## src/rtl/hazard_scoreboard_pkg.sv

```systemverilog
// Shared encodings for the hazard scoreboard: operand forwarding selects
// and the hard-wired zero register index.
package hazard_pkg;

    typedef enum logic [1:0] {
        FWD_REG = 2'b00,
        FWD_W   = 2'b01,
        FWD_M   = 2'b10
    } fwd_sel_e;

    typedef enum logic [1:0] {
        BFWD_REG = 2'b00,
        BFWD_E   = 2'b01,
        BFWD_M   = 2'b10,
        BFWD_W   = 2'b11
    } bfwd_sel_e;

    localparam int unsigned ZERO_REG = 0;

endpackage

```

## src/rtl/hazard_scoreboard_if.sv

```systemverilog
// Pipeline-to-hazard-unit signal bundle. The core side drives stage
// information (master); the hazard unit returns stall/flush/forward controls (slave).
interface hazard_scoreboard_if
    import hazard_pkg::*;
#(
    parameter int NREG = 32,
    parameter int AW   = 5
) ();
    logic [AW-1:0]   rs1_d, rs2_d;
    logic            div_d;
    logic [AW-1:0]   rs1_e, rs2_e, rd_e;
    logic            uses_rs2_e;
    logic            regwrite_e, regwrite_m, regwrite_w;
    logic [AW-1:0]   rd_m, rd_w;
    logic            memtoreg_e;
    logic            div_issue_e;
    logic            div_done;
    logic [AW-1:0]   div_rd;
    logic            pc_src_e;
    logic            mem_busy;

    logic            stall_f, stall_d, stall_e;
    logic            flush_d, flush_e;
    fwd_sel_e        forward_ae, forward_be;
    bfwd_sel_e       branch_fwd_a, branch_fwd_b;
    logic [NREG-1:0] pending_mask;
    logic            stall_timeout;

    modport master (
        output rs1_d, rs2_d, div_d, rs1_e, rs2_e, rd_e, uses_rs2_e,
               regwrite_e, regwrite_m, regwrite_w, rd_m, rd_w, memtoreg_e,
               div_issue_e, div_done, div_rd, pc_src_e, mem_busy,
        input  stall_f, stall_d, stall_e, flush_d, flush_e, forward_ae, forward_be,
               branch_fwd_a, branch_fwd_b, pending_mask, stall_timeout
    );

    modport slave (
        input  rs1_d, rs2_d, div_d, rs1_e, rs2_e, rd_e, uses_rs2_e,
               regwrite_e, regwrite_m, regwrite_w, rd_m, rd_w, memtoreg_e,
               div_issue_e, div_done, div_rd, pc_src_e, mem_busy,
        output stall_f, stall_d, stall_e, flush_d, flush_e, forward_ae, forward_be,
               branch_fwd_a, branch_fwd_b, pending_mask, stall_timeout
    );
endinterface

```

## src/rtl/hazard_scoreboard_load_track_pipe.sv

```systemverilog
// Shift register of in-flight load destinations (entry 0 = load now in M)
// with per-entry match against the two decode sources.
module load_track_pipe
    import hazard_pkg::*;
#(
    parameter int AW       = 5,
    parameter int LOAD_LAT = 2
) (
    input  logic                clk,
    input  logic                rst,
    input  logic                adv_i,
    input  logic                ld_vld_i,
    input  logic [AW-1:0]       ld_rd_i,
    input  logic [AW-1:0]       rs1_i,
    input  logic [AW-1:0]       rs2_i,
    output logic [LOAD_LAT-1:0] match1_o,
    output logic [LOAD_LAT-1:0] match2_o,
    output logic                head_vld_o
);

    logic [LOAD_LAT-1:0] vld_q, vld_d;
    logic [AW-1:0]       rd_q [LOAD_LAT];
    logic [AW-1:0]       rd_d [LOAD_LAT];

    always_comb begin
        vld_d    = vld_q;
        rd_d     = rd_q;
        vld_d[0] = ld_vld_i;
        rd_d[0]  = ld_rd_i;
        for (int i = 1; i < LOAD_LAT; i++) begin
            vld_d[i] = vld_q[i-1];
            rd_d[i]  = rd_q[i-1];
        end
    end

    // Only the valid bits need reset; rd is qualified by them.
    always_ff @(posedge clk or posedge rst) begin
        if (rst) begin
            vld_q <= '0;
        end else if (adv_i) begin
            vld_q <= vld_d;
        end
    end

    always_ff @(posedge clk) begin
        if (adv_i) begin
            rd_q <= rd_d;
        end
    end

    always_comb begin
        for (int i = 0; i < LOAD_LAT; i++) begin
            match1_o[i] = vld_q[i] && (rs1_i != AW'(ZERO_REG)) && (rd_q[i] == rs1_i);
            match2_o[i] = vld_q[i] && (rs2_i != AW'(ZERO_REG)) && (rd_q[i] == rs2_i);
        end
    end

    assign head_vld_o = vld_q[0];

endmodule

```

## src/rtl/hazard_scoreboard.sv

```systemverilog
// Scoreboard hazard unit: load-use and divide-pending stalls, branch flush,
// memory back-pressure, ALU/branch forwarding and a sticky stall watchdog.
module hazard_scoreboard
    import hazard_pkg::*;
#(
    parameter int NREG          = 32,
    parameter int AW            = 5,
    parameter int LOAD_LAT      = 2,
    parameter int STALL_TIMEOUT = 255,
    parameter int CW            = 8
) (
    input logic                 clk,
    input logic                 rst,
    hazard_scoreboard_if.slave  hz
);

    localparam logic [LOAD_LAT-1:0] EARLY_MASK = LOAD_LAT'((1 << (LOAD_LAT - 1)) - 1);
    localparam logic [CW-1:0]       TIMEOUT    = CW'(STALL_TIMEOUT);
    localparam logic [AW-1:0]       X0         = AW'(ZERO_REG);

    logic [NREG-1:0]     pending_q, pending_d, pending_live;
    logic                busy_q, busy_d;
    logic [CW-1:0]       cnt_q, cnt_d;
    logic                tmo_q, tmo_d;
    logic [LOAD_LAT-1:0] match1, match2;
    logic                m_is_load;
    logic                load_use, div_hazard;

    load_track_pipe #(.AW(AW), .LOAD_LAT(LOAD_LAT)) u_load_track (
        .clk        (clk),
        .rst        (rst),
        .adv_i      (!hz.mem_busy),
        .ld_vld_i   (hz.memtoreg_e && (hz.rd_e != X0)),
        .ld_rd_i    (hz.rd_e),
        .rs1_i      (hz.rs1_d),
        .rs2_i      (hz.rs2_d),
        .match1_o   (match1),
        .match2_o   (match2),
        .head_vld_o (m_is_load)
    );

    function automatic fwd_sel_e alu_sel(input logic src_nz, input logic m_hit, input logic w_hit);
        if (!src_nz)   return FWD_REG;
        else if (m_hit) return FWD_M;
        else if (w_hit) return FWD_W;
        else            return FWD_REG;
    endfunction

    function automatic bfwd_sel_e br_sel(input logic src_nz, input logic e_hit,
                                         input logic m_hit, input logic w_hit);
        if (!src_nz)   return BFWD_REG;
        else if (e_hit) return BFWD_E;
        else if (m_hit) return BFWD_M;
        else if (w_hit) return BFWD_W;
        else            return BFWD_REG;
    endfunction

    // A completing divide releases its consumer in the same cycle.
    always_comb begin
        pending_live = pending_q;
        if (hz.div_done) begin
            pending_live[hz.div_rd] = 1'b0;
        end
    end

    always_comb begin
        load_use = (hz.memtoreg_e && (hz.rd_e != X0) &&
                    ((hz.rd_e == hz.rs1_d) || (hz.rd_e == hz.rs2_d)))
                   || |(match1 & EARLY_MASK) || |(match2 & EARLY_MASK);
        div_hazard = ((hz.rs1_d != X0) && pending_live[hz.rs1_d])
                     || ((hz.rs2_d != X0) && pending_live[hz.rs2_d])
                     || (hz.div_d && busy_q && !hz.div_done);
    end

    always_comb begin
        hz.stall_f = 1'b0;
        hz.stall_d = 1'b0;
        hz.stall_e = 1'b0;
        hz.flush_d = 1'b0;
        hz.flush_e = 1'b0;
        if (hz.mem_busy) begin
            hz.stall_f = 1'b1;
            hz.stall_d = 1'b1;
            hz.stall_e = 1'b1;
        end else if (hz.pc_src_e) begin
            hz.flush_d = 1'b1;
            hz.flush_e = 1'b1;
        end else if (load_use || div_hazard) begin
            hz.stall_f = 1'b1;
            hz.stall_d = 1'b1;
            hz.flush_e = 1'b1;
        end
    end

    always_comb begin
        hz.forward_ae = alu_sel(hz.rs1_e != X0,
                                hz.regwrite_m && (hz.rd_m == hz.rs1_e),
                                hz.regwrite_w && (hz.rd_w == hz.rs1_e));
        hz.forward_be = alu_sel(hz.uses_rs2_e && (hz.rs2_e != X0),
                                hz.regwrite_m && (hz.rd_m == hz.rs2_e),
                                hz.regwrite_w && (hz.rd_w == hz.rs2_e));
        hz.branch_fwd_a = br_sel(hz.rs1_d != X0,
                                 hz.regwrite_e && (hz.rd_e == hz.rs1_d),
                                 hz.regwrite_m && !m_is_load && (hz.rd_m == hz.rs1_d),
                                 hz.regwrite_w && (hz.rd_w == hz.rs1_d));
        hz.branch_fwd_b = br_sel(hz.rs2_d != X0,
                                 hz.regwrite_e && (hz.rd_e == hz.rs2_d),
                                 hz.regwrite_m && !m_is_load && (hz.rd_m == hz.rs2_d),
                                 hz.regwrite_w && (hz.rd_w == hz.rs2_d));
    end

    // Issue is applied after completion so a same-cycle set wins.
    always_comb begin
        pending_d = pending_q;
        busy_d    = busy_q;
        if (hz.div_done) begin
            pending_d[hz.div_rd] = 1'b0;
            busy_d               = 1'b0;
        end
        if (hz.div_issue_e) begin
            busy_d = 1'b1;
            if (hz.rd_e != X0) begin
                pending_d[hz.rd_e] = 1'b1;
            end
        end
    end

    always_comb begin
        cnt_d = cnt_q;
        if (!hz.mem_busy) begin
            if (hz.stall_d) begin
                cnt_d = (cnt_q < TIMEOUT) ? cnt_q + CW'(1) : cnt_q;
            end else begin
                cnt_d = '0;
            end
        end
        tmo_d = tmo_q || (cnt_d >= TIMEOUT);
    end

    always_ff @(posedge clk or posedge rst) begin
        if (rst) begin
            pending_q <= '0;
            busy_q    <= 1'b0;
            cnt_q     <= '0;
            tmo_q     <= 1'b0;
        end else begin
            pending_q <= pending_d;
            busy_q    <= busy_d;
            cnt_q     <= cnt_d;
            tmo_q     <= tmo_d;
        end
    end

    assign hz.pending_mask  = pending_q;
    assign hz.stall_timeout = tmo_q;

endmodule

```

## src/flat_wrapper.sv

```systemverilog
// flat-port wrapper written by rule: the top's interface ports become plain ports
module hazard_scoreboard_flat import hazard_pkg::*;
#(
    parameter int NREG          = 32,
    parameter int AW            = 5,
    parameter int LOAD_LAT      = 2,
    parameter int STALL_TIMEOUT = 255,
    parameter int CW            = 8
)
  (clk, rst, hz_rs1_d, hz_rs2_d, hz_div_d, hz_rs1_e, hz_rs2_e, hz_rd_e, hz_uses_rs2_e, hz_regwrite_e, hz_regwrite_m, hz_regwrite_w, hz_rd_m, hz_rd_w, hz_memtoreg_e, hz_div_issue_e, hz_div_done, hz_div_rd, hz_pc_src_e, hz_mem_busy, hz_stall_f, hz_stall_d, hz_stall_e, hz_flush_d, hz_flush_e, hz_forward_ae, hz_forward_be, hz_branch_fwd_a, hz_branch_fwd_b, hz_pending_mask, hz_stall_timeout);
  hazard_scoreboard_if #(.NREG(NREG), .AW(AW)) hz_i ();
  input logic clk;
  input logic rst;
  input wire logic [$bits(hz_i.rs1_d)-1:0] hz_rs1_d;
  input wire logic [$bits(hz_i.rs2_d)-1:0] hz_rs2_d;
  input wire logic [$bits(hz_i.div_d)-1:0] hz_div_d;
  input wire logic [$bits(hz_i.rs1_e)-1:0] hz_rs1_e;
  input wire logic [$bits(hz_i.rs2_e)-1:0] hz_rs2_e;
  input wire logic [$bits(hz_i.rd_e)-1:0] hz_rd_e;
  input wire logic [$bits(hz_i.uses_rs2_e)-1:0] hz_uses_rs2_e;
  input wire logic [$bits(hz_i.regwrite_e)-1:0] hz_regwrite_e;
  input wire logic [$bits(hz_i.regwrite_m)-1:0] hz_regwrite_m;
  input wire logic [$bits(hz_i.regwrite_w)-1:0] hz_regwrite_w;
  input wire logic [$bits(hz_i.rd_m)-1:0] hz_rd_m;
  input wire logic [$bits(hz_i.rd_w)-1:0] hz_rd_w;
  input wire logic [$bits(hz_i.memtoreg_e)-1:0] hz_memtoreg_e;
  input wire logic [$bits(hz_i.div_issue_e)-1:0] hz_div_issue_e;
  input wire logic [$bits(hz_i.div_done)-1:0] hz_div_done;
  input wire logic [$bits(hz_i.div_rd)-1:0] hz_div_rd;
  input wire logic [$bits(hz_i.pc_src_e)-1:0] hz_pc_src_e;
  input wire logic [$bits(hz_i.mem_busy)-1:0] hz_mem_busy;
  output wire logic [$bits(hz_i.stall_f)-1:0] hz_stall_f;
  output wire logic [$bits(hz_i.stall_d)-1:0] hz_stall_d;
  output wire logic [$bits(hz_i.stall_e)-1:0] hz_stall_e;
  output wire logic [$bits(hz_i.flush_d)-1:0] hz_flush_d;
  output wire logic [$bits(hz_i.flush_e)-1:0] hz_flush_e;
  output wire logic [$bits(hz_i.forward_ae)-1:0] hz_forward_ae;
  output wire logic [$bits(hz_i.forward_be)-1:0] hz_forward_be;
  output wire logic [$bits(hz_i.branch_fwd_a)-1:0] hz_branch_fwd_a;
  output wire logic [$bits(hz_i.branch_fwd_b)-1:0] hz_branch_fwd_b;
  output wire logic [$bits(hz_i.pending_mask)-1:0] hz_pending_mask;
  output wire logic [$bits(hz_i.stall_timeout)-1:0] hz_stall_timeout;
  assign hz_i.rs1_d = hz_rs1_d;
  assign hz_i.rs2_d = hz_rs2_d;
  assign hz_i.div_d = hz_div_d;
  assign hz_i.rs1_e = hz_rs1_e;
  assign hz_i.rs2_e = hz_rs2_e;
  assign hz_i.rd_e = hz_rd_e;
  assign hz_i.uses_rs2_e = hz_uses_rs2_e;
  assign hz_i.regwrite_e = hz_regwrite_e;
  assign hz_i.regwrite_m = hz_regwrite_m;
  assign hz_i.regwrite_w = hz_regwrite_w;
  assign hz_i.rd_m = hz_rd_m;
  assign hz_i.rd_w = hz_rd_w;
  assign hz_i.memtoreg_e = hz_memtoreg_e;
  assign hz_i.div_issue_e = hz_div_issue_e;
  assign hz_i.div_done = hz_div_done;
  assign hz_i.div_rd = hz_div_rd;
  assign hz_i.pc_src_e = hz_pc_src_e;
  assign hz_i.mem_busy = hz_mem_busy;
  assign hz_stall_f = hz_i.stall_f;
  assign hz_stall_d = hz_i.stall_d;
  assign hz_stall_e = hz_i.stall_e;
  assign hz_flush_d = hz_i.flush_d;
  assign hz_flush_e = hz_i.flush_e;
  assign hz_forward_ae = hz_i.forward_ae;
  assign hz_forward_be = hz_i.forward_be;
  assign hz_branch_fwd_a = hz_i.branch_fwd_a;
  assign hz_branch_fwd_b = hz_i.branch_fwd_b;
  assign hz_pending_mask = hz_i.pending_mask;
  assign hz_stall_timeout = hz_i.stall_timeout;
  hazard_scoreboard #(.NREG(NREG), .AW(AW), .LOAD_LAT(LOAD_LAT), .STALL_TIMEOUT(STALL_TIMEOUT), .CW(CW)) u_core (.clk(clk), .rst(rst), .hz(hz_i));
endmodule
```

## config.mk

```make
export PLATFORM = ihp-sg13g2
export DESIGN_NAME = hazard_scoreboard_flat
export DESIGN_NICKNAME = d
export VERILOG_FILES = /design/src/rtl/hazard_scoreboard_pkg.sv /design/src/rtl/hazard_scoreboard_if.sv /design/src/rtl/hazard_scoreboard_load_track_pipe.sv /design/src/rtl/hazard_scoreboard.sv /design/src/flat_wrapper.sv
export SDC_FILE = /design/constraint.sdc
export NUM_CORES = 1
export LEC_CHECK = 0
export BUFFER_PORTS_ARGS = -buffer_cell sg13g2_buf_2
export CELL_PAD_IN_SITES_DETAIL_PLACEMENT = 1
export CELL_PAD_IN_SITES_GLOBAL_PLACEMENT = 1
export CORE_ASPECT_RATIO = 1.2
export CORE_UTILIZATION = 25
export CTS_CLUSTER_DIAMETER = 80
export DETAILED_ROUTE_END_ITERATION = 10
export PLACE_DENSITY_LB_ADDON = 0.1
export SLEW_MARGIN = 10
export SYNTH_ARGS = -nofsm -noshare
export SYNTH_HDL_FRONTEND = slang
export SYNTH_SLANG_ARGS = --single-unit
export TNS_END_PERCENT = 1
```

## constraint.sdc

```tcl
create_clock -name clk -period 2.3 [get_ports clk]
set_input_delay 0.345 -clock clk [delete_from_list [all_inputs] [get_ports clk]]
set_output_delay 0.345 -clock clk [all_outputs]
set_load 0.02 [all_outputs]
```

# Yosys cells after proc, flatten, opt, wreduce, memory -nomap -nowiden
# Cells that the tools add are included.
# Widths: inputs -> output; s select.
# classes
addsub,1
magnitude_cmp,8
eq_ne,12
muxes,38
bitwise,3
n_reduce_logical,39
# op_table
cell,count
$mux 32,3
$eq 5x5->1,12
$and 32x32->32,1
$not 32->32,1
$or 32x32->32,1
$reduce_bool 5->1,5
$logic_and 1x1->1,24
$lt 5x6->1 const B,4
$mux 2,12
$mux 8,3
$mux 1,16
$bmux 1 s5,2
$demux 1 s5,2
$ge 5x1->1 const B,2
$add 8x1->8 const B,1
$ge 8x8->1 const B,1
$lt 8x8->1 const B,1
$logic_or 1x1->1,7
$logic_not 1->1,2
$reduce_bool 2->1,1
# word_totals
reg_bits,48
out_inout_bits,46
wordCells,107

# Depth between registers and ports, before layout
# Gate-level depths: netlist (run 1).
# depth
word_depth,20
mapped_depth,12

# Hierarchy
# Synthesis (run 1) repeated with hierarchy kept, for this count alone.
# hier_totals
cells_unflattened,556
hier_area_um2,8108.2
# by_module_without_submodules
module,instances,cells_per_inst,area_each_um2,seq_area_each_um2
hazard_scoreboard,1,497,6843.5,2057.5
load_track_pipe,1,59,1264.6,587.9

# Worst setup path before layout (run 1)
# OpenSTA, ideal clock, no wires.
# synth_path
path_kind,input to output
start,input port hz_div_rd[2]
end,output port hz_stall_f
arrival_time_ns,1.709
required_ns,1.955
path_slack_ns,0.246
stages,12
cell_sequence,buf_16 -> nor2b_2 -> buf_8 -> nand3_1 -> a221oi_1 -> a221oi_1 -> o21ai_1 -> a221oi_1 -> a221oi_1 -> buf_4 -> nand2_1 -> buf_1
# synth_between
elab_chain_len,16
# synth_rtl
item,line_no,text
"start, declared",flat_wrapper.sv:29,input wire logic [$bits(hz_i.div_rd)-1:0] hz_div_rd;
$lt 5x6->1 (implied by the code) / $ge 5x1->1 (equally long branches),hazard_scoreboard.sv:62,pending_live[hz.div_rd] = 1'b0;
$logic_and 1x1->1 (implied by the code),hazard_scoreboard.sv:62,
$mux 1 (implied by the code),hazard_scoreboard.sv:62,
$demux 1 s5 (*),hazard_scoreboard.sv:62,
$not 32->32 (no line) (*),-,
$and 32x32->32 (no line) (*),-,
$mux 32 (*),hazard_scoreboard.sv:61,if (hz.div_done) begin
$bmux 1 s5 (on tied branches),"hazard_scoreboard.sv:70, hazard_scoreboard.sv:71",
$mux 1 (on tied branches),"hazard_scoreboard.sv:70, hazard_scoreboard.sv:71",
$logic_and 1x1->1 (on tied branches),"hazard_scoreboard.sv:70, hazard_scoreboard.sv:71",
$logic_or 1x1->1 (*),hazard_scoreboard.sv:71,|| ((hz.rs2_d != X0) && pending_live[hz.rs2_d])
$logic_or 1x1->1 (*),hazard_scoreboard.sv:72,|| (hz.div_d && busy_q && !hz.div_done);
$logic_or 1x1->1 (*),hazard_scoreboard.sv:88,end else if (load_use || div_hazard) begin
$mux 1 (*) (3 in series),-,
"end, declared",flat_wrapper.sv:32,output wire logic [$bits(hz_i.stall_f)-1:0] hz_stall_f;
# Mark *: on every way between the ends. The rest lies on a longest branch, timed or not. The select of a mux whose other input is x is not followed.

# Worst setup path after layout (run 1)
# layout_path
start,input port hz_div_done
end,output port hz_stall_d
# layout_between
elab_chain_len,10
# layout_rtl
item,line_no,text
"start, declared",flat_wrapper.sv:28,input wire logic [$bits(hz_i.div_done)-1:0] hz_div_done;
$mux 32,hazard_scoreboard.sv:61,
$bmux 1 s5 (on tied branches),"hazard_scoreboard.sv:70, hazard_scoreboard.sv:71",
$mux 1 (on tied branches),"hazard_scoreboard.sv:70, hazard_scoreboard.sv:71",
$logic_and 1x1->1 (on tied branches),"hazard_scoreboard.sv:70, hazard_scoreboard.sv:71",
$logic_or 1x1->1,hazard_scoreboard.sv:71,
$logic_or 1x1->1 (*),hazard_scoreboard.sv:72,
$logic_or 1x1->1 (*),hazard_scoreboard.sv:88,
$mux 1 (*),hazard_scoreboard.sv:88,
$mux 1 (*),hazard_scoreboard.sv:85,end else if (hz.pc_src_e) begin
$mux 1 (*),hazard_scoreboard.sv:81,if (hz.mem_busy) begin
"end, declared",flat_wrapper.sv:33,output wire logic [$bits(hz_i.stall_d)-1:0] hz_stall_d;
# Marks and branches as above.

==> out/metrics.yaml, run 1 <==
setup_path:
  critical_path_arrival_ns: 1.88
  worstPathMaxFanout: 6
  slowest_stage: "nor4_2"
  r2r-end: "u_core.cnt_q[3]$_DFF_PP0_"
  worstSetupPathType: "primary input to primary output"
  max_stage_delay_ns: 0.19
  required_ns: 1.96
  ff2ff_path_depth: 12
  cp_cell_sequence: "buf_4 -> nor2b_2 -> buf_2 -> nand3_1 -> a21oi_1 -> nand4_1 -> nor4_2 -> nor2_2 -> a221oi_1 -> buf_2 -> nand2_2 -> buf_8"
  critPathCaptureType: "primary output"
  crit_path_start_kind: "primary input"
  r2r-start: "u_core.hz.pending_mask[18]$_DFF_PP0_"
  worst-r2r-setup-slack_ns: 0.46
  timing.critical_path.mode_cell: "buf_2"
layout:
  drive_gt1_share_pct: 21.37
  final_cell_mix: "buf_2, buf_1, nand2_1"
  n_antenna_cell: 0
  syn2layout_area_growth_pct: 20.44
  fin_cells: 688
  fin_util_pct: 30.89
  final.fill_count: 2216
  final_nets: 742
  final_common_cell: "buf_2"
power:
  intPower_mw: 1.901
  powerDensity_mw_per_mm2: 293.2
  pwr-share-seq_pct: 53.7
  power_switching_mw: 0.7310
  swShare_pct: 27.76
  clockPowerShare_pct: 19.4
  leakagePower_nw: 1235
  pwr-share-comb_pct: 26.9
  max-vdd-ir-drop_mv: 2.415
yosys:
  syn_avg_cell_area_um2: 14.15
  yosysUniqueCellTypes: 38
  yosys_warnings: 1
  ys_seq_area_share_pct: 31.54
  syn-cell-area_mm2: 0.007455
  synth-seq-cells: 48
  synth_cells: 527
route:
  firstDrtPassIters: 4
  drt_iter0_drc: 205
  wl_per_cell_um: 37.49
  drt-total-wl_um: 25790
  final_antenna_net_count: 0
  remaining_drc_errors: 0
  via_per_inst: 6.523
  route.vias.total: 4488
placement:
  gp_congestion: 0.5081
  dp_hpwl_um: 21010
  portBuffers: 97
  post-place-ws_ns: -0.05554
  place_inst: 658
grt:
  use_metal3_pct: 13.01
  grt_max_degree: 9
  gr-usage-all-layers_pct: 7.819
  grt-ovfl-total: 0
  busiest_layer: "Metal2"
  use_metal4_pct: 0.1501
  grt_pass1_wl_um: 37290
  antenna_found_initial: 0
  grt_pass1_vias: 4833
  grt.metal2_usage_pct: 18.57
timing:
  slew_violations: 0
  fin_setup_tns_ns: 0
  fin_skew_ns: 0.002872
  hold_viol: 0
  tightest_slew_ns: 0.3717
  setup_viol: 0
  period_needed_ns: 2.221
  fin_crit_sh_pct: 96.55
  drv_fanout: 0
  whs_ns: 0.3058
  fmax_mhz: 450.3
  relSlewSlack_pct: 85.18
  setup_slack_ns: 0.07931
  rsz0062_at_grt: "yes"
clock_tree:
  clk_pin_slew_ns: 0.03
  cts_buffers: 9
  cts_num_sinks: 48
  cts_max_level: 3
  cts_tree: "built"
  clockRootBuffer: "buf_8"
  cts_buffer_depth: 2
  worstSkewPairLatency_ns: 0.18
hold_path:
  whs_path_depth: 2
  min_to: "u_core.hz.stall_timeout$_DFF_PP0_"
  min_from: "u_core.hz.stall_timeout$_DFF_PP0_"
  min_path_type: "flop to flop"
floorplan:
  die_w_um: 192.6
  core-area_mm2: 0.02907
  n_tap_cell: 0
  io_pins: 98
  dieArea_mm2: 0.04318
  start_util_pct: 25.64
  num_rows: 49
  die_h_um: 224.2
job:
  drv_cap: 0
status:
  status: "completed"
-- registers in the layout (all words and copies together) (netlist names) --
name / count
u_core.hz.stall_timeout: 1
u_core.u_load_track.rd_d: 5
u_core.hz.pending_mask: 32
u_core.cnt_q: 8
u_core.u_load_track.vld_q: 1
u_core.busy_q: 1
-- synthesized netlist by cell type --
cell type / n / area, µm²
buf_1: 19 / 137.9
buf_4: 6 / 87.09
xor2_1: 44 / 638.7
buf_8: 9 / 212.3
nor2b_2: 2 / 25.40
xnor2_1: 20 / 290.3
nand3b_1: 3 / 38.10
mux4_1: 2 / 76.20
nand3_1: 45 / 408.2
nor2_1: 21 / 152.4
and4_2: 1 / 16.33
nand4_1: 16 / 174.2
a21o_1: 6 / 76.20
nor3_1: 14 / 127.0
dfrbpq_1: 48 / 2351
or2_1: 3 / 27.22
and2_1: 17 / 154.2
nor2_2: 2 / 21.77
or4_1: 2 / 29.03
mux2_1: 8 / 145.2
nor4_1: 13 / 141.5
inv_1: 22 / 119.8
o21ai_1: 39 / 353.8
nor3_2: 2 / 32.66
and4_1: 10 / 145.2
and3_1: 6 / 76.20
a22oi_1: 16 / 173.6
or4_2: 1 / 16.33
nor2b_1: 22 / 199.6
tiehi: 1 / 7.258
a21oi_1: 20 / 181.4
a221oi_1: 14 / 203.2
buf_2: 8 / 72.58
nand2_1: 52 / 377.4
nor4_2: 1 / 21.77
inv_2: 1 / 7.258
buf_16: 1 / 45.36
nand2b_1: 10 / 90.72
-- worst max-delay path: cells and delay by family --
family,cells,cell delay (ns)
AOI/OAI and AO/OA,2,0.28
buffers and inverters,4,0.43
and+or+nand+nor,6,0.82
-- power groups by stage --
stage	clock network [mW]	logic (mW)	registers, mW
after floorplan	0	0.346	1.46
after global placement	0	0.679	1.42
after detailed placement	0	0.684	1.43
after CTS	0.525	0.694	1.42
after global routing	0.556	0.777	1.43
final	0.510	0.710	1.41
-- metrics by stage --
stage	power, mW	instance area [µm²]
3_3_place_gp	2.103	8395
6_report	2.633	8979
5_1_grt	2.765	8979
2_1_floorplan	1.802	7484
3_5_place_dp	2.109	8395
4_1_cts	2.635	8718
-- layout make-up --
class / instances / area (µm²) / share of cell area [%]
multi-input combinational: 412 / 4460 / 49.67
sequential: 48 / 2351 / 26.19
timing repair buffer: 191 / 1793 / 19.96
clock buffer: 9 / 212.3 / 2.364
inverter: 23 / 127.0 / 1.414
tie: 5 / 36.29 / 0.4041
-- logic make-up (layout without fill, tap and decap cells) --
kind of cell    after synthesis  count (layout)  share of synthesized area (%)
compound gates               95              95                          13.26
xor+xnor                     64              64                          12.46
buf+inv                      66             223                          9.151
flops                        48              48                          31.54
mux                          10              10                          2.969
other cells                   1               5                        0.09736
simple gates                243             243                          30.52
-- worst max path at each step --
| stage | slack, ns | to | from | cells past startpoint |
|---|---|---|---|---|
| floorplan | 0.25 | hz_stall_f | hz_div_rd[2] | 12 |
| global placement | -0.08 | hz_stall_d | hz_div_done | 13 |
| detailed placement | -0.06 | hz_stall_f | hz_div_done | 13 |
| CTS | 0.001 | hz_stall_f | hz_div_done | 13 |
| global route | -0.05 | hz_stall_f | hz_div_done | 13 |
| finish | 0.08 | hz_stall_d | hz_div_done | 12 |
-- per-layer routing --
metal	up-vias	share of wire [%]	wire (µm)
Metal2	2195	51	13230
Metal1	2208	-	-
Metal4	0	2.4	629
Metal5	-	0	0
Metal3	85	46	11930
-- timing repair --
action	4_1_cts	5_1_grt
gates resized for setup	6	28
endpoints found under the setup margin	2	3
setup buffers	11	10
pin swaps	7	15
hold buffers	0	0
cloned	0	0
(Power assumes the default switching activity.)
==> inputs of run 2 (changes only) <==
--- a/config.mk
+++ b/config.mk
@@ -5,6 +5,7 @@
 export SDC_FILE = /design/constraint.sdc
 export NUM_CORES = 1
 export LEC_CHECK = 0
+export ABC_AREA = 1
 export BUFFER_PORTS_ARGS = -buffer_cell sg13g2_buf_2
 export CELL_PAD_IN_SITES_DETAIL_PLACEMENT = 1
 export CELL_PAD_IN_SITES_GLOBAL_PLACEMENT = 1
@@ -12,6 +13,7 @@
 export CORE_UTILIZATION = 25
 export CTS_CLUSTER_DIAMETER = 80
 export DETAILED_ROUTE_END_ITERATION = 10
+export GPL_ROUTABILITY_DRIVEN = 1
 export PLACE_DENSITY_LB_ADDON = 0.1
 export SLEW_MARGIN = 10
 export SYNTH_ARGS = -nofsm -noshare
==> out/metrics.yaml, run 2 <==
status:
  status: "completed"  # unchanged
timing:
  hold_viol: 0  # unchanged
  tightest_slew_ns: 0.6201  # was 0.3717 ns
  whs_ns: 0.2922  # was 0.3058 ns
  slew_violations: 0  # unchanged
  setup_slack_ns: 0.1753  # was 0.07931 ns
  fin_skew_ns: 0.005782  # was 0.002872 ns
  relSlewSlack_pct: 75.27  # was 85.18%
  fin_crit_sh_pct: 92.38  # was 96.55%
  setup_viol: 0  # unchanged
  drv_fanout: 0  # unchanged
  period_needed_ns: 2.125  # was 2.221 ns
  fmax_mhz: 470.7  # was 450.3 MHz
layout:
  final_common_cell: "nand2_1"  # was buf_2
  drive_gt1_share_pct: 22.02  # was 21.37%
  syn2layout_area_growth_pct: 16.02  # was 20.44%
  fin_util_pct: 29.85  # was 30.89%
  n_antenna_cell: 0  # unchanged
  final_nets: 776  # was 742
  largest_reg_flops: 32  # unchanged
  final_cell_mix: "nand2_1, buf_2, inv_1"  # was buf_2, buf_1, nand2_1
route:
  final_antenna_net_count: 0  # unchanged
  firstDrtPassIters: 5  # was 4
  remaining_drc_errors: 0  # unchanged
  wl_per_cell_um: 33.30  # was 37.49 µm
  via_per_inst: 6.042  # was 6.523
  drt-total-wl_um: 24050  # was 25790 µm
  routed-wl-metal4_um: 715  # was 629 µm
  route.vias.total: 4362  # was 4488
  wl_metal3_um: 10600  # was 11930 µm
  wl_metal2_um: 12720  # was 13230 µm
  drt_iter0_drc: 203  # was 205
clock_tree:
  cts_tree: "built"  # unchanged
  clk_pin_slew_ns: 0.03  # about the same
  cts_num_sinks: 48  # unchanged
  worstSkewPairLatency_ns: 0.18  # about the same
  cts_max_level: 3  # unchanged
  clockRootBuffer: "buf_8"  # unchanged
  cts_buffer_depth: 2  # unchanged
  cts_buffers: 9  # unchanged
yosys:
  synth_cells: 606  # was 527
  syn-cell-area_mm2: 0.007216  # was 0.007455 mm²
  yosys.area_share.simple_pct: 34.90  # was 30.52%
  synth_top_cells_by_count: "nand2_1, inv_1, o21ai_1"  # was nand2_1, dfrbpq_1, nand3_1
  synth_compound_area_share_pct: 15.33  # was 13.26%
  synth_comb_area_leader: "simple AND/OR/NAND/NOR gates"  # unchanged
  yosys.area.top_type: "dfrbpq_1"  # unchanged
  syn_avg_cell_area_um2: 11.91  # was 14.15 µm²
  synth-seq-cells: 48  # unchanged
  ys_seq_area_share_pct: 32.59  # was 31.54%
  yosysUniqueCellTypes: 32  # was 38
  synthTopCellsByArea: "dfrbpq_1, nand2_1, o21ai_1"  # was dfrbpq_1, xor2_1, nand3_1
  synth_flop_cell: "dfrbpq_1"  # unchanged
  yosys.area_share.xor_xnor_pct: 6.437  # was 12.46%
  yosys_warnings: 1  # unchanged
  muxShareOfSynthArea_pct: 0  # was 2.969%
  yosysMostFrequentCell: "nand2_1"  # unchanged
  synth.top_cell.area_share_pct: 32.59  # was 31.54%
setup_path:
  critical_path_arrival_ns: 1.78  # was 1.88 ns
  required_ns: 1.96  # about the same
  worstSetupPathType: "primary input to primary output"  # unchanged
  critPathCaptureType: "primary output"  # unchanged
  worstPathMaxFanout: 4  # was 6
  crit_path_start_kind: "primary input"  # unchanged
floorplan:
  die_w_um: 190.1  # was 192.6 µm
  n_tap_cell: 0  # unchanged
  start_util_pct: 25.73  # was 25.64%
  core-area_mm2: 0.02804  # was 0.02907 mm²
  dieArea_mm2: 0.04203  # was 0.04318 mm²
  io_pins: 98  # unchanged
  die_h_um: 221.1  # was 224.2 µm
  num_rows: 48  # was 49
power:
  max-vdd-ir-drop_mv: 2.989  # was 2.415 mV
  leakagePower_nw: 1191  # was 1235 nW
  powerDensity_mw_per_mm2: 305.3  # was 293.2 mW/mm²
grt:
  grt_pass1_vias: 4718  # was 4833
  grt_max_degree: 9  # unchanged
  gr-usage-all-layers_pct: 7.734  # was 7.819%
  grt_pass1_wl_um: 35690  # was 37290 µm
  grt-ovfl-total: 0  # unchanged
  antenna_found_initial: 0  # unchanged
placement:
  dp_hpwl_um: 19930  # was 21010 µm
  portBuffers: 97  # unchanged
  post-place-ws_ns: -0.03298  # was -0.05554 ns
  gp_congestion: 0.5327  # was 0.5081
job:
  drv_cap: 0  # unchanged
hold_path:
  min_path_type: "flop to flop"  # unchanged
-- run 2: cell families (layout without fill, tap and decap cells) --
family	Yosys count	count (layout)
AO/OA/AOI/OAI	114	114
buffers and inverters	117	229
AND/OR/NAND/NOR	294	294
other	1	5
flip-flops	48	48
XOR/XNOR	32	32
-- run 2: stage by stage --
stage	TNS (ns)	total power [mW]	cells	cell area [µm²]
after floorplan	0	1.758	610	7245
after global routing	-0.02872	2.698	722	8372
final	0	2.556	722	8372
after global placement	-0.003323	2.047	710	8114
after detailed placement	-0.08409	2.053	710	8114
after CTS	0	2.585	720	8341
-- run 2: final cells by class --
class                           instances  area [µm²]
Sequential cell                        48        2351
Fill cell                            2202       19670
Timing Repair Buffer                  132        1170
Clock buffer                            9       212.3
Multi-Input combinational cell        440        4090
Tie cell                                5       36.29
Inverter                               88       511.7
-- run 2: where the power goes --
group,total (mW),switching (mW),internal [mW]
sequential,1.35,0.0559,1.30
clock,0.520,0.231,0.288
combinational,0.682,0.443,0.239
total,2.56,0.730,1.82
-- run 2: timing repair --
action,4_1_cts,5_1_grt
hold buffers,0,0
setup endpoints to repair,3,3
gates resized for setup,0,1
cloned,0,0
setup buffers,1,2
pin swaps,1,1
-- run 2: per-layer routing --
layer	part of all wire, %	vias up	global-route usage, %
Metal5	0.046	-	0
Metal4	3.0	2	0.03209
Metal3	44	81	12.19
Metal2	53	2040	19.53
Metal1	-	2239	-
-- run 2: final timing paths --
path	cells after the start	slack [ns]	to	startpoint
worst min-delay path	2	0.29	u_core.hz.stall_timeout$_DFF_PP0_	u_core.hz.stall_timeout$_DFF_PP0_
worst max register to register	13	0.70	u_core.hz.stall_timeout$_DFF_PP0_	u_core.cnt_q[1]$_DFF_PP0_
worst max-delay path	18	0.18	hz_stall_d	hz_div_rd[0]
max in group asynchronous	4	1.32	u_core.hz.pending_mask[30]$_DFF_PP0_	rst
worst min register to register	2	0.29	u_core.hz.stall_timeout$_DFF_PP0_	u_core.hz.stall_timeout$_DFF_PP0_
min in group asynchronous	3	0.69	u_core.cnt_q[6]$_DFF_PP0_	rst
-- run 2: critical path: stages --
cell and delay [ns]:
buf_2 0.08, inv_2 0.04, nand2_2 0.07, nor2_2 0.11, buf_1 0.14, nand2_1 0.07
nand2_1 0.09, nand2_1 0.06, nand3_1 0.05, nand3_1 0.12, nand3_1 0.08, nand2_1 0.06
nand3_1 0.06, nand3_1 0.09, buf_4 0.11, nand2_2 0.04, nand2_2 0.06, buf_2 0.11
==> inputs of run 3 (changes only) <==
==> constraint.sdc (replaced) <==
create_clock -name clk -period 2.3 [get_ports clk]
set_input_delay 0.345 -clock clk [delete_from_list [all_inputs] [get_ports clk]]
set_output_delay 0.345 -clock clk [all_outputs]
set_load 0.005 [all_outputs]
==> out/metrics.yaml, run 3 (synthesized netlist as in run 2, its figures left out) <==
setup_path:
  max_stage_delay_ns: 0.17  # was 0.14 ns
  worstPathMaxFanout: 6  # was 4
  crit_start: "hz_div_done"  # was hz_div_rd[0]
  critPathCaptureType: "primary output"  # unchanged
  critical_path_arrival_ns: 1.76  # was 1.78 ns
  critPathTopFamily: "simple AND/OR/NAND/NOR gates"  # unchanged
  timing.critical_path.mode_cell: "nand2_1"  # was nand3_1
  crit_buf_inv: 4  # was 5
  slowest_stage: "buf_1"  # unchanged
  worstSetupPathType: "primary input to primary output"  # unchanged
  cp_cell_sequence: "buf_2 -> nand2_2 -> nor2_1 -> buf_1 -> a21oi_1 -> nand2_1 -> nand2_1 -> nand2_1 -> nand2_1 -> nand2_1 -> nand2_1 -> nor2_2 -> nand2_1 -> nand3_1 -> nand3_1 -> buf_4 -> nand2_2 -> nand2_2 -> buf_2"  # was buf_2 -> inv_2 -> nand2_2 -> nor2_2 -> buf_1 -> nand2_1 -> nand2_1 -> nand2_1 -> nand3_1 -> nand3_1 -> nand3_1 -> nand2_1 -> nand3_1 -> nand3_1 -> buf_4 -> nand2_2 -> nand2_2 -> buf_2
  r2r-start: "u_core.cnt_q[1]$_DFF_PP0_"  # unchanged
  required_ns: 1.96  # about the same
  crit_path_start_kind: "primary input"  # unchanged
layout:
  n_antenna_cell: 0  # unchanged
  largest_reg_flops: 32  # unchanged
  final_cell_mix: "nand2_1, buf_2, inv_1"  # unchanged
  final.fill_count: 2202  # unchanged
  fin_area_mm2: 0.008363  # was 0.008372 mm²
  regArea_mm2: 0.002351  # unchanged
  final_common_cell: "nand2_1"  # unchanged
  final_nets: 776  # unchanged
  syn2layout_area_growth_pct: 15.89  # was 16.02%
  drive_gt1_share_pct: 21.47  # was 22.02%
  fin_cells: 722  # unchanged
  multi_input_area_mm2: 0.004090  # unchanged
timing:
  hold_viol: 0  # unchanged
  fin_crit_sh_pct: 91.43  # was 92.38%
  drv_fanout: 0  # unchanged
  period_needed_ns: 2.103  # was 2.125 ns
  fmax_mhz: 475.6  # was 470.7 MHz
  fin_skew_ns: 0.005531  # was 0.005782 ns
  relSlewSlack_pct: 75.51  # was 75.27%
  tightest_slew_ns: 0.6140  # was 0.6201 ns
  whs_ns: 0.2927  # was 0.2922 ns
  fin_setup_tns_ns: 0  # unchanged
  slew_violations: 0  # unchanged
  setup_viol: 0  # unchanged
  rsz0062_at_grt: "no"
route:
  drt-total-wl_um: 24020  # was 24050 µm
  firstDrtPassIters: 4  # was 5
  top_layer_used: "Metal4"  # was Metal5
  routed-wl-metal4_um: 466  # was 715 µm
  via_per_inst: 6.060  # was 6.042
  route.vias.total: 4375  # was 4362
  wl_metal3_um: 10550  # was 10600 µm
  wl_per_cell_um: 33.27  # was 33.30 µm
  final_antenna_net_count: 0  # unchanged
  wl_metal2_um: 13010  # was 12720 µm
  drt_iter0_drc: 161  # was 203
  remaining_drc_errors: 0  # unchanged
floorplan:
  io_pins: 98  # unchanged
  num_rows: 48  # unchanged
  dieArea_mm2: 0.04203  # unchanged
  start_util_pct: 25.73  # unchanged
  n_tap_cell: 0  # unchanged
  die_h_um: 221.1  # unchanged
  die_w_um: 190.1  # unchanged
  core-area_mm2: 0.02804  # unchanged
clock_tree:
  cts_tree: "built"  # unchanged
  worstSkewPairLatency_ns: 0.18  # about the same
  cts_buffer_depth: 2  # unchanged
  cts_max_level: 3  # unchanged
  cts_num_sinks: 48  # unchanged
  cts_buffers: 9  # unchanged
  clk_pin_slew_ns: 0.03  # about the same
  clockRootBuffer: "buf_8"  # unchanged
placement:
  dp_hpwl_um: 20000  # was 19930 µm
  portBuffers: 97  # unchanged
  place_inst: 711  # was 710
  dpl_cell_area_mm2: 0.008112  # was 0.008114 mm²
  gp_congestion: 0.5273  # was 0.5327
grt:
  grt_max_degree: 9  # unchanged
  grt-ovfl-total: 0  # unchanged
  antenna_found_initial: 0  # unchanged
  gr-usage-all-layers_pct: 7.640  # was 7.734%
  grt_pass1_vias: 4667  # was 4718
  grt_pass1_wl_um: 35420  # was 35690 µm
job:
  drv_cap: 0  # unchanged
hold_path:
  min_from: "u_core.hz.stall_timeout$_DFF_PP0_"  # unchanged
  min_path_type: "flop to flop"  # unchanged
status:
  status: "completed"  # unchanged
power:
  powerDensity_mw_per_mm2: 297.6  # was 305.3 mW/mm²
  leakagePower_nw: 1189  # was 1191 nW
  max-vdd-ir-drop_mv: 3.732  # was 2.989 mV
==> run 3: cell types whose count changed in the layout (fill, tap and decap cells not counted) <==
cell   delta
buf_1     +4
buf_8     +1
buf_2     -2
buf_4     -3
==> run 3: repair_timing <==
action | 4_1_cts | 5_1_grt
hold endpoints to repair | 0 | 0
setup buffers | 0 | 2
gates resized for setup | 0 | 0
hold buffers | 0 | 0
setup endpoints to repair | 0 | 3
==> run 3: worst min-delay path, stage by stage, from the launching register on <==
cell      delay [ns]
dfrbpq_1        0.18
inv_1           0.04
nand2_2         0.04
==> run 3: final timing paths <==
path / end / slack, ns / depth (start not counted)
max in group asynchronous: u_core.hz.pending_mask[19]$_DFF_PP0_ / 1.26 / 4
min in group asynchronous: u_core.hz.stall_timeout$_DFF_PP0_ / 0.53 / 2
setup / recovery: hz_stall_d / 0.20 / 19
hold / removal: u_core.hz.stall_timeout$_DFF_PP0_ / 0.29 / 2
setup reg to reg: u_core.hz.stall_timeout$_DFF_PP0_ / 0.64 / 13
hold reg to reg: u_core.hz.stall_timeout$_DFF_PP0_ / 0.29 / 2
==> run 3: stage by stage <==
step / utilization [%] / total power, mW / worst slack (ns)
detailed placement: 28.93 / 1.983 / 0.01216
CTS: 29.68 / 2.518 / 0.01049
finish: 29.82 / 2.489 / 0.1972
global placement: 28.93 / 1.974 / 0.02551
global route: 29.82 / 2.628 / 0.001016
floorplan: - / 1.685 / 0.5623
==> run 3: power breakdown <==
group / switching (mW) / internal, mW
registers: 0.0571 / 1.30
clock network: 0.235 / 0.288
logic: 0.373 / 0.237
==> run 3: area by class of cell <==
| cell class | count | area share (%) |
|---|---|---|
| Tie cell | 5 | 0.4339 |
| Multi-Input combinational cell | 440 | 48.90 |
| Timing Repair Buffer | 132 | 13.89 |
| Inverter | 88 | 6.118 |
| Clock buffer | 9 | 2.539 |
| Sequential cell | 48 | 28.12 |
==> run 3: layer usage <==
layer,up-vias,track usage (%)
Metal5,-,0
Metal1,2239,-
Metal4,0,0.04279
Metal2,2072,19.55
Metal3,64,11.84
